File: config.mk
export PLATFORM = asap7
export DESIGN_NAME = regfile_param
export DESIGN_NICKNAME = d
export VERILOG_FILES = /design/src/rtl/regfile_param.sv
export SDC_FILE = /design/constraint.sdc
export NUM_CORES = 1
export LEC_CHECK = 0
export ABC_AREA = 1
export ABC_CLOCK_PERIOD_IN_PS = 405
export BUFFER_PORTS_ARGS = -buffer_cell BUFx2_ASAP7_75t_R
export CAP_MARGIN = 20
export CELL_PAD_IN_SITES_DETAIL_PLACEMENT = 2
export CELL_PAD_IN_SITES_GLOBAL_PLACEMENT = 2
export CORE_MARGIN = 1
export CORE_UTILIZATION = 42
export CORNER = WC
export DETAILED_ROUTE_END_ITERATION = 8
export PLACE_DENSITY_LB_ADDON = 0.1
export SYNTH_ARGS = -nofsm -noshare
export SYNTH_HDL_FRONTEND = slang
export SYNTH_SLANG_ARGS = --single-unit
File: constraint.sdc
# times in ps, capacitances in fF
create_clock -name sys_clk -period 405 [get_ports sys_clk]
set_input_delay 40.5 -clock sys_clk [delete_from_list [all_inputs] [get_ports sys_clk]]
set_output_delay 40.5 -clock sys_clk [all_outputs]
set_load 10 [all_outputs]
File: src/rtl/regfile_param.sv
// rtl/regfile_param.sv - two-write, two-read register file with a clear-sweep FSM
//
// Purpose:
//   DEPTH = 2**ADDR_W entries of DATA_W bits. There are two synchronous write
//   ports and two combinational read ports. A clear FSM (IDLE -> SWEEP -> DONE)
//   zeroes one entry per cycle. Writes are dropped while the sweep runs.
//
// Parameters:
//   DATA_W    entry width in bits
//   ADDR_W    address width; DEPTH = 2**ADDR_W
//   ZERO_REG  1 = entry 0 is hard-wired to zero
//
// Optional feature:
//   REGFILE_BYPASS_EN  When defined, a read returns the data of an accepted
//                      write to the same address in the same cycle
//                      (port 1 wins). No bypass occurs during a sweep.
//
// Ports:
//   sys_clk, sys_rst_n    clock and asynchronous active-low reset
//   we0/wa0/wd0           write port 0
//   we1/wa1/wd1           write port 1 (wins on a same-address collision)
//   ra1/rd1, ra2/rd2      combinational read ports A and B
//   clr_req               starts a clear sweep from IDLE
//   clr_busy              high while the sweep is in progress
//   clr_done              one-cycle pulse after the last entry is cleared
module regfile_param #(
  parameter int DATA_W   = 8,
  parameter int ADDR_W   = 3,
  parameter int ZERO_REG = 0
) (
  input  logic              sys_clk,
  input  logic              sys_rst_n,
  input  logic              we0,
  input  logic [ADDR_W-1:0] wa0,
  input  logic [DATA_W-1:0] wd0,
  input  logic              we1,
  input  logic [ADDR_W-1:0] wa1,
  input  logic [DATA_W-1:0] wd1,
  input  logic [ADDR_W-1:0] ra1,
  input  logic [ADDR_W-1:0] ra2,
  output logic [DATA_W-1:0] rd1,
  output logic [DATA_W-1:0] rd2,
  input  logic              clr_req,
  output logic              clr_busy,
  output logic              clr_done
);

  localparam int DEPTH = 1 << ADDR_W;
  localparam logic [ADDR_W-1:0] PTR_LAST = ADDR_W'(DEPTH - 1);
  localparam bit ZR = (ZERO_REG != 0);

  typedef enum logic [1:0] {
    IDLE  = 2'd0,
    SWEEP = 2'd1,
    DONE  = 2'd2
  } state_t;

  state_t            state_q, state_d;
  logic [ADDR_W-1:0] ptr_q, ptr_d;
  logic [DATA_W-1:0] mem_q [DEPTH];

  logic wr0_en;
  logic wr1_en;

  assign clr_busy = (state_q == SWEEP);
  assign clr_done = (state_q == DONE);

  // Writes are accepted only outside the sweep. With ZERO_REG set, writes to
  // entry 0 are dropped so that entry always stays at its reset value of 0.
  assign wr0_en = we0 && !clr_busy && !(ZR && (wa0 == '0));
  assign wr1_en = we1 && !clr_busy && !(ZR && (wa1 == '0));

  always_ff @(posedge sys_clk or negedge sys_rst_n) begin
    if (!sys_rst_n) begin
      state_q <= IDLE;
      ptr_q   <= '0;
    end else begin
      state_q <= state_d;
      ptr_q   <= ptr_d;
    end
  end

  always_comb begin
    state_d = state_q;
    ptr_d   = ptr_q;
    unique case (state_q)
      IDLE: begin
        if (clr_req) begin
          state_d = SWEEP;
          ptr_d   = '0;
        end
      end
      SWEEP: begin
        if (ptr_q == PTR_LAST) begin
          state_d = DONE;
          ptr_d   = '0;
        end else begin
          ptr_d = ptr_q + 1'b1;
        end
      end
      DONE: begin
        state_d = IDLE;
      end
      default: begin
        state_d = IDLE;
        ptr_d   = '0;
      end
    endcase
  end

  // Port 1's write is issued after port 0's, so it wins on a shared address.
  always_ff @(posedge sys_clk or negedge sys_rst_n) begin
    if (!sys_rst_n) begin
      for (int i = 0; i < DEPTH; i++) begin
        mem_q[i] <= '0;
      end
    end else if (state_q == SWEEP) begin
      mem_q[ptr_q] <= '0;
    end else begin
      if (wr0_en) mem_q[wa0] <= wd0;
      if (wr1_en) mem_q[wa1] <= wd1;
    end
  end

`ifdef REGFILE_BYPASS_EN
  // wrN_en already excludes the sweep, so no bypass happens while busy.
  always_comb begin
    rd1 = mem_q[ra1];
    if (wr0_en && (wa0 == ra1)) rd1 = wd0;
    if (wr1_en && (wa1 == ra1)) rd1 = wd1;
    if (ZR && (ra1 == '0))      rd1 = '0;
  end

  always_comb begin
    rd2 = mem_q[ra2];
    if (wr0_en && (wa0 == ra2)) rd2 = wd0;
    if (wr1_en && (wa1 == ra2)) rd2 = wd1;
    if (ZR && (ra2 == '0))      rd2 = '0;
  end
`else
  always_comb begin
    rd1 = mem_q[ra1];
    if (ZR && (ra1 == '0)) rd1 = '0;
  end

  always_comb begin
    rd2 = mem_q[ra2];
    if (ZR && (ra2 == '0)) rd2 = '0;
  end
`endif

endmodule

==> metrics.cfg, run 1 <==
[logic_synthesis]
async_reset_ff_share_pct = 100.0
synth_flop_cell = DFFASRHQNx1
seq_area_frac_synth_pct = 24.58
ys_types = 28
synth.yosys.warnings = 1
synth_area_um2 = 106.4
synthCells = 788
synth_seq_cells = 69
syn_avg_cell_area_um2 = 0.1350

[routing]
top_layer_used = M5
wl_m4_um = 336
drc = 0
num_vias = 9193
ant_nets = 0
route.m3.wl_um = 2004
dr.pass1.iters = 3
first_iter_violations = 164
wl_m2_um = 1401
routed_via_density = 8.449
postRouteWirelength_um = 3813
wire_per_inst_um = 3.505

[flow_run]
cap_violations = 0

[sta]
hold_violations = 0
grt_setup_unrepaired = yes
fin_crit_sh_pct = 104.1
worst_slack_ps = -16.57
slew-limit-headroom_pct = 35.09
max_freq_ghz = 2.372
fin_crit_ps = 421.6
skew_ps = 8.093
finalSetupViolCount = 45
report.final.slew_viol_count = 0
tightest_slew_ps = 207.7

[power_and_ir_drop]
peakVddDrop_mv = 3.875
power.density_nw_per_um2 = 10030
p_leak_nw = 1320

[worst_hold_path]
whs_endpoint = ptr_q[0]$_DFFE_PN0P_
holdPathStages = 4
min_path_type = input port to register
hp-start = clr_req

[worst_setup_path]
cp_slowest_cell = DFFASRHQNx1
crit_chain = AO21x1 > AO21x1 > AOI22x1 > BUFx6f
worstSetupPathType = register to output port
slowest_delay_ps = 128
reg2reg_depth = 7
arrival_ps = 381
r2r-end = mem_q[19]$_DFF_PN0_
cp_max_fo = 4
crit_start = mem_q[59]$_DFF_PN0_
r2r_slack_ps = -7
start_kind = register
crit_top_cell = AO21x1
r2r-start = state_q[1]$_DFFE_PN0P_
crit_path_end_kind = output port
cp.required_ps = 365

[cts]
htree_levels = 3
cts_tree = done
cts.path.max_buffers = 2
clock_latency_ps = 98
cts.sinks = 69
cts-root-buf = BUFx4
path_clk_slew_ps = 40
cts_buffers = 9

[die]
io_pins = 51
dieArea_um2 = 321.0
rows = 58
core_area_um2 = 248.6
die_w_um = 17.92
die_h_um = 17.92
start_util_pct = 42.80

[placed_design]
place_hpwl_um = 2531
io_buffer_count = 50
dp_cells = 1004
routabilityCongestion = 0.5980

[run_status]
failed_checks = negative setup slack
status = finished with violations

[layout]
num_antenna_cells = 0
area_growth_pct = 17.79
final_core_util_pct = 50.41
drive_gt1_share_pct = 27.78
nets = 1000
fin_cells = 1088

[grt]
grt_pass1_vias = 8221
grt_overflow = 0
grt_max_degree = 57
grt_use_total_pct = 13.36
grt_pass1_wl_um = 5189

cell families (layout without fill, tap and decap cells):
logic type | after synthesis | count (layout) | synth area share [%]
buf+inv | 107 | 215 | 8.605
other cells | 1 | 69 | 0.04111
simple gates | 266 | 274 | 33.42
flops | 69 | 69 | 24.58
compound gates | 345 | 345 | 33.35
critical path: cells and delay by family, from the launching register on:
kind,cells,cell delay (ps)
AOI/OAI and AO/OA,3,113
buffers and inverters,1,40
DFF,1,128
synth_stat cells (6+ instances only):
| master | count | area [um^2] |
|---|---|---|
| BUFx6f | 11 | 1.604 |
| OA21x2 | 34 | 3.470 |
| DFFASRHQNx1 | 69 | 26.16 |
| OR3x1 | 56 | 4.899 |
| BUFx12f | 8 | 2.100 |
| NAND2x1 | 14 | 1.225 |
| BUFx2 | 34 | 2.479 |
| AND2x2 | 34 | 2.974 |
| AO21x1 | 162 | 14.17 |
| NOR3x1 | 129 | 20.69 |
| BUFx3 | 6 | 0.5249 |
| NOR2x1 | 8 | 0.6998 |
| AOI22x1 | 16 | 2.333 |
| AND3x1 | 6 | 0.5249 |
| NOR3x2 | 8 | 2.333 |
| OAI21x1 | 67 | 7.815 |
| AOI21x1 | 65 | 7.582 |
| INVx1 | 38 | 1.662 |
placed cells by master (no fill, tap or decap), types with 8 or more instances in the layout:
cell type	Yosys	routed
AOI22x1	16	16
NOR3x2	8	15
OAI21x1	67	67
DFFASRHQNx1	69	69
NAND2x1	14	14
NOR2x1	8	8
NOR3x1	129	130
TIEHIx1	1	69
BUFx2	34	93
BUFx4	0	10
AOI21x1	65	65
AND2x2	34	34
OR3x1	56	56
OA21x2	34	34
INVx1	38	37
BUFx6f	11	41
BUFx3	6	12
AO21x1	162	162
sequential cells by signal, summed over array words and instances, names as in the netlist:
name and flops:
mem_q 64, state_q 2, ptr_q 3
metal layers:
| layer | global-route usage, % | vias up |
|---|---|---|
| M1 | - | 3119 |
| M2 | 30.41 | 5422 |
| M3 | 29.47 | 584 |
| M4 | 2.240 | 68 |
| M5 | 2.177 | 0 |
| M6 | 0 | 0 |
| M7 | 0 | - |
worst max path at each step:
stage	endpoint	slack, ps	depth (start not counted)
global placement	mem_q[61]$_DFF_PN0_	3	6
CTS	rd1[3]	-17	4
detailed placement	mem_q[19]$_DFF_PN0_	-7	5
floorplan	mem_q[55]$_DFF_PN0_	7	6
global route	rd1[3]	-28	4
finish	rd1[3]	-17	4
final cells by class:
type,instances,area (um^2)
repair buffers,152,15.12
clock buffers,15,1.954
flip-flops and latches,69,26.16
clock inverters,1,0.08748
fillers,1681,123.3
multi-input cells,619,73.25
tie cells,69,3.018
inverters,47,2.362
well taps,116,3.383
metrics by stage:
| stage | total power [W] | area (um^2) | worst slack, ps | hold WS, ps | TNS [ps] |
|---|---|---|---|---|---|
| floorplan | 0.0008954 | 109.4 | 6.628 | 12.25 | 0 |
| global placement | 0.0009896 | 114.0 | 2.701 | 65.37 | 0 |
| detailed placement | 0.001010 | 114.0 | -7.215 | 66.01 | -126.2 |
| CTS | 0.001186 | 119.7 | -17.49 | 15.31 | -619.6 |
| global route | 0.001293 | 125.3 | -28.35 | 16.26 | -698.9 |
| finish | 0.001258 | 125.3 | -16.57 | 15.28 | -212.9 |
report_power, final:
| group | internal, W | switching [W] |
|---|---|---|
| combinational | 0.000355 | 0.000448 |
| sequential | 0.000225 | 0.0000916 |
| clock | 0.0000712 | 0.0000654 |
| total | 0.000651 | 0.000605 |
what timing repair did:
item,CTS,global route
cloned,0,10
setup buffers,26,27
pin swaps,62,76
gates resized for setup,58,26
hold buffers,5,0
hold endpoints to repair,29,0
setup endpoints to repair,73,77
(Power assumes the default switching activity.)
==> run 2: changes to the inputs <==
SETUP_SLACK_MARGIN = 40.0   (was default)
==> run 2 against run 1 <==
The run still ends with negative setup slack unresolved. Non-clock buffer count increased by 42. Total power increased by 8.5%. Core utilization is 5.4 points higher. Via count rose by 6.0%. Clock skew is 1.3 ps lower. Flip-flop and latch count is the same. Critical endpoint is now rd2[3]. Largest cell class unchanged.
==> metrics.cfg, run 2 (synthesized netlist as in run 1, its figures left out) <==
[die]
dieArea_um2 = 321.0  ; unchanged
die_w_um = 17.92  ; unchanged
rows = 58  ; unchanged
start_util_pct = 42.80  ; unchanged
core_area_um2 = 248.6  ; unchanged
die_h_um = 17.92  ; unchanged
io_pins = 51  ; unchanged

[placed_design]
routabilityCongestion = 0.5780  ; -3.3%
place_hpwl_um = 2613  ; +3.2%
dp_slack_ps = 8.827  ; +16.04 ps
io_buffer_count = 50  ; unchanged

[cts]
cts.sinks = 69  ; unchanged
cts-root-buf = BUFx4
cts_tree = done
htree_levels = 3  ; unchanged
cts_buffers = 9  ; unchanged
clock_latency_ps = 97  ; about the same
path_clk_slew_ps = 42  ; about the same
cts.path.max_buffers = 2  ; unchanged

[routing]
wl_m2_um = 1480  ; +5.6%
drc = 0  ; unchanged
ant_nets = 0  ; unchanged
num_vias = 9741  ; +6.0%
postRouteWirelength_um = 4193  ; +10%
route.m3.wl_um = 2272  ; +13%
routed_via_density = 8.643  ; +2.3%
wl_m4_um = 357  ; +6.3%
wire_per_inst_um = 3.720  ; +6.2%
dr.pass1.iters = 3  ; unchanged
first_iter_violations = 151  ; -7.9%

[layout]
largest_register = mem_q
multi_input_area_um2 = 79.07  ; +7.9%
largest_reg_flops = 64  ; unchanged
reg_top3 = mem_q (64), ptr_q (3), state_q (2)
nFillCells = 1648  ; -2.0%
final_cell_mix = AO21x1 (162), BUFx2 (106), NOR3x1 (78)
num_antenna_cells = 0  ; unchanged
drive_gt1_share_pct = 36.00  ; +8.2 points
seqCellArea_um2 = 26.16  ; unchanged
area_growth_pct = 30.30
layout_commonest_cell = AO21x1
nets = 1039  ; +3.9%

[run_status]
status = finished with violations
failed_checks = negative setup slack

[worst_setup_path]
critPathBufInv = 1  ; unchanged
crit_path_end_kind = output port
arrival_ps = 376  ; -5 ps
cp_max_fo = 3  ; -1
cp_slowest_cell = DFFASRHQNx1
crit_chain = AO21x1 > OA21x2 > AOI22x1 > BUFx6f
cp_top_family = flip-flops
slowest_delay_ps = 118  ; -10 ps
start_kind = register
worstSetupPathType = register to output port
cp.required_ps = 365  ; about the same

[grt]
grt_pass1_wl_um = 5817  ; +12%
grt_overflow = 0  ; unchanged
grt_pass1_vias = 8839  ; +7.5%
grt_max_degree = 47  ; -18%
grt_use_total_pct = 15.12  ; +1.8 points

[worst_hold_path]
min_path_type = input port to asynchronous set/reset pin

[power_and_ir_drop]
peakVddDrop_mv = 3.145  ; -19%
p_leak_nw = 1598  ; +21%
power.density_nw_per_um2 = 9840  ; -1.9%
fin_total_pwr_w = 0.001364  ; +8.5%

[sta]
fin_crit_ps = 416.2  ; -5.392 ps
slew-limit-headroom_pct = 8.911  ; -26 points
report.final.slew_viol_count = 0  ; unchanged
hold_violations = 0  ; unchanged
worst_slack_ps = -11.18  ; +5.392 ps
skew_ps = 6.824  ; -1.269 ps
finalSetupViolCount = 27  ; -40%
max_freq_ghz = 2.403  ; +1.3%
grt_setup_unrepaired = yes
tightest_slew_ps = 291.5  ; +83.77 ps
fin_crit_sh_pct = 102.8  ; -1.3 points

[flow_run]
cap_violations = 0  ; unchanged

run 2: cell types whose count changed in the layout (fill, tap and decap cells not counted), sizes merged:
cell | previous run | this run
INV | 48 | 51
OA21 | 34 | 35
NOR3 | 145 | 141
BUF | 167 | 206
run 2: final timing paths:
kind	from	to	slack, ps	cells after the start
max	mem_q[35]$_DFF_PN0_	rd2[3]	-11	4
min	sys_rst_n	mem_q[28]$_DFF_PN0_	15	4
max reg2reg	state_q[0]$_DFFE_PN0P_	mem_q[63]$_DFF_PN0_	-5	7
min reg2reg	mem_q[55]$_DFF_PN0_	mem_q[55]$_DFF_PN0_	119	2
max in group asynchronous	sys_rst_n	ptr_q[1]$_DFFE_PN0P_	320	4
min in group sys_clk	clr_req	ptr_q[1]$_DFFE_PN0P_	20	4
run 2: worst reg2reg max path, stage by stage, from the launching register on:
cell and delay [ps]:
DFFASRHQNx1 103, BUFx3 41, OAI21x1 35, BUFx10 56, NOR3x2 40, BUFx12f 42
AO21x1 42, OAI21x1 21
run 2: power by group:
group / internal [W] / total [W] / switching (W) / leakage [nW]
Combinational: 0.000420 / 0.000940 / 0.000519 / 1430
Clock: 0.0000563 / 0.000123 / 0.0000671 / 31.4
Sequential: 0.000225 / 0.000301 / 0.0000757 / 134
Total: 0.000701 / 0.00136 / 0.000662 / 1600
run 2: layout make-up:
class,instances,share of cell area (%)
Clock buffer,12,1.062
Inverter,47,1.788
Multi-Input combinational cell,616,57.03
Sequential cell,69,18.87
Clock inverter,4,0.2524
Timing Repair Buffer,194,16.38
Tap cell,116,2.440
Tie cell,69,2.177
run 2: timing repair:
action / in CTS / in global routing
setup endpoints to repair: 82 / 83
gates cloned: 15 / 1
hold buffers: 5 / 0
pin swaps: 68 / 28
hold endpoints to repair: 22 / 0
resized for setup: 180 / 12
setup buffers: 57 / 12
run 2: per-layer routing:
layer  track usage, %  vias to the layer above  part of all wire [%]
M1                  -                     3147                     -
M2              34.16                     5832                    35
M3              33.66                      698                    54
M4              2.179                       64                   8.5
M5              2.819                        0                   2.0
M6                  0                        0                     0
M7                  0                        -                     0
run 2: metrics by stage:
| step | util, % | hold slack, ps | setup TNS [ps] | cell area [um^2] | std cells |
|---|---|---|---|---|---|
| 6_report | 55.76 | 15.00 | -118.8 | 138.6 | 1127 |
| 4_1_cts | 54.70 | 11.72 | -64.69 | 136.0 | 1109 |
| 3_5_place_dp | 47.14 | 58.55 | 0 | 117.2 | 1016 |
| 2_1_floorplan | - | 12.25 | 0 | 112.7 | 856 |
| 3_3_place_gp | 47.14 | 58.16 | 0 | 117.2 | 1016 |
| 5_1_grt | 55.76 | 13.85 | -627.8 | 138.6 | 1127 |
==> run 3: changes to the inputs <==
CORE_UTILIZATION = 43   (was 42)
CTS_BUF_LIST = BUFx2_ASAP7_75t_R BUFx4_ASAP7_75t_R BUFx8_ASAP7_75t_R   (was default)
PLACE_DENSITY = 0.95   (was default)
PLACE_DENSITY_LB_ADDON = default   (was 0.1)
==> run 3 against run 2 <==
The run still ends with negative setup slack unresolved. Clock skew is 1.9 ps higher. Clock power barely moved. Final cell count grew 2.8%. Non-clock buffer count is 36 higher. Critical path depth grew 6. Worst setup slack worse by 29 ps. Core utilization grew 2.2 points. Hold slack worse by 10 ps. Total power grew 4.4%. Count of clock-buffer cells in the layout fell by 1. Critical path type is now register to register.
==> metrics.cfg, run 3 (synthesized netlist as in run 1, its figures left out) <==
[die]
core_area_um2 = 241.0  ; -3.1%
rows = 57  ; -1.7%
start_util_pct = 44.15  ; +1.4 points
die_w_um = 17.73  ; -1.0%
dieArea_um2 = 314.4  ; -2.1%
io_pins = 51  ; unchanged
die_h_um = 17.73  ; -1.0%

[cts]
cts.sinks = 69  ; unchanged
cts.path.max_buffers = 2  ; unchanged
htree_levels = 3  ; unchanged
path_clk_slew_ps = 45  ; +3 ps
cts_tree = done
cts-root-buf = BUFx4
clock_latency_ps = 101  ; +4 ps
cts_buffers = 9  ; unchanged

[layout]
num_antenna_cells = 0  ; unchanged
largest_reg_flops = 64  ; unchanged
largest_register = mem_q
reg_top3 = mem_q (64), ptr_q (3), state_q (2)
area_growth_pct = 31.38
layout_commonest_cell = AO21x1
final_core_util_pct = 58.00  ; +2.2 points
nets = 1073  ; +3.3%
final_cell_mix = AO21x1 (162), BUFx2 (130), NOR3x1 (89)
drive_gt1_share_pct = 36.94  ; +0.93 points

[worst_setup_path]
start_kind = register
arrival_ps = 514  ; +138 ps
cp_max_fo = 6  ; +3
worstSetupPathType = register to register
cp.required_ps = 474  ; +109 ps
crit_chain = BUFx3 > OAI21x1 > BUFx6f > INVx8 > BUFx6f > BUFx12f > BUFx12f > AOI21x1 > NOR3x1 > OAI21x1
critPathBufInv = 6  ; +5
crit_path_end_kind = register
cp_slowest_cell = DFFASRHQNx1
slowest_delay_ps = 108  ; -10 ps
cp_top_family = buffers and inverters

[power_and_ir_drop]
fin_total_pwr_w = 0.001424  ; +4.4%
power.density_nw_per_um2 = 10190  ; +3.5%
p_leak_nw = 1717  ; +7.5%
peakVddDrop_mv = 3.132  ; -0.41%

[sta]
skew_ps = 8.703  ; +1.879 ps
slew-limit-headroom_pct = 11.89  ; +3.0 points
fin_crit_ps = 445.2  ; +28.99 ps
grt_setup_unrepaired = yes
report.final.slew_viol_count = 0  ; unchanged
max_freq_ghz = 2.246  ; -6.5%
whs_ps = 4.857  ; -10.14 ps
worst_slack_ps = -40.17  ; -28.99 ps
fin_crit_sh_pct = 109.9  ; +7.2 points
finalSetupViolCount = 82  ; +200%
tightest_slew_ps = 281.9  ; -9.540 ps
hold_violations = 0  ; unchanged

[run_status]
failed_checks = negative setup slack
status = finished with violations

[grt]
grt_use_total_pct = 17.60  ; +2.5 points
grt-busiest-layer = M3
m2_usage_pct = 38.26  ; +4.1 points
grt_max_degree = 51  ; +8.5%
grt_overflow = 0  ; unchanged
grtUsagem3_pct = 38.34  ; +4.7 points
grtUsagem4_pct = 4.959  ; +2.8 points
grt_pass1_vias = 9021  ; +2.1%
grt_pass1_wl_um = 6573  ; +13%

[routing]
ant_nets = 0  ; unchanged
wl_m2_um = 1634  ; +10%
routed_via_density = 9.158  ; +6.0%
wire_per_inst_um = 4.509  ; +21%
route.m3.wl_um = 2720  ; +20%
drc = 0  ; unchanged
dr.pass1.iters = 4  ; +1
num_vias = 10614  ; +9.0%
wl_m4_um = 660  ; +85%
first_iter_violations = 246  ; +63%
postRouteWirelength_um = 5226  ; +25%

[placed_design]
place_hpwl_um = 2460  ; -5.8%
io_buffer_count = 50  ; unchanged
dp_slack_ps = 8.125  ; -0.7023 ps
routabilityCongestion = 0.5917  ; +2.4%

[flow_run]
cap_violations = 0  ; unchanged

[worst_hold_path]
min_path_type = input port to asynchronous set/reset pin

run 3: changes by cell type in the layout (fill, tap and decap cells not counted), sizes merged:
cell	before	now
BUF	206	241
INV	51	52
NOR3	141	139
run 3: stage by stage:
| stage | area (um^2) | cells | setup TNS (ps) |
|---|---|---|---|
| after floorplan | 112.7 | 856 | 0 |
| after global placement | 115.9 | 1001 | 0 |
| after detailed placement | 115.9 | 1001 | 0 |
| after CTS | 136.8 | 1123 | -52.17 |
| after global routing | 139.8 | 1159 | -1925 |
| final | 139.8 | 1159 | -1284 |
run 3: cell type report:
| cell class | count | area [um^2] |
|---|---|---|
| tap | 114 | 3.324 |
| timing repair buffer | 230 | 26.10 |
| sequential | 69 | 26.16 |
| fill | 1565 | 101.2 |
| tie | 69 | 3.018 |
| inverter | 47 | 2.479 |
| clock inverter | 5 | 0.4082 |
| multi-input combinational | 614 | 77.04 |
| clock buffer | 11 | 1.268 |
run 3: worst paths after layout:
kind,start,endpoint,slack [ps],depth (start not counted)
max in group asynchronous,sys_rst_n,ptr_q[0]$_DFFE_PN0P_,324,4
min,sys_rst_n,mem_q[54]$_DFF_PN0_,5,4
min in group sys_clk,clr_req,state_q[0]$_DFFE_PN0P_,27,4
max reg2reg,state_q[0]$_DFFE_PN0P_,mem_q[57]$_DFF_PN0_,-40,10
min reg2reg,mem_q[17]$_DFF_PN0_,mem_q[17]$_DFF_PN0_,128,2
max,state_q[0]$_DFFE_PN0P_,mem_q[57]$_DFF_PN0_,-40,10
run 3: worst min-delay path: cells and delay by family:
family	cells	cell delay (ps)
buffers and inverters	4	122
run 3: power breakdown:
part           switching (W)  internal [W]  leakage (nW)
logic               0.000557      0.000420          1550
registers          0.0000980      0.000225           134
clock network      0.0000736     0.0000490          27.8
total               0.000728      0.000694          1720
run 3: metal layers:
layer	up-vias	part of all wire [%]
M1	3225	-
M2	6153	31
M3	1099	52
M4	135	13
M5	2	4.0
M6	0	0.038
M7	-	0
run 3: repair_timing:
item,CTS,global route
gates resized for setup,184,2
gates cloned,16,3
endpoints found under the setup margin,82,84
setup buffers,86,29
hold buffers,4,1
pin swaps,82,41
hold endpoints to repair,23,1
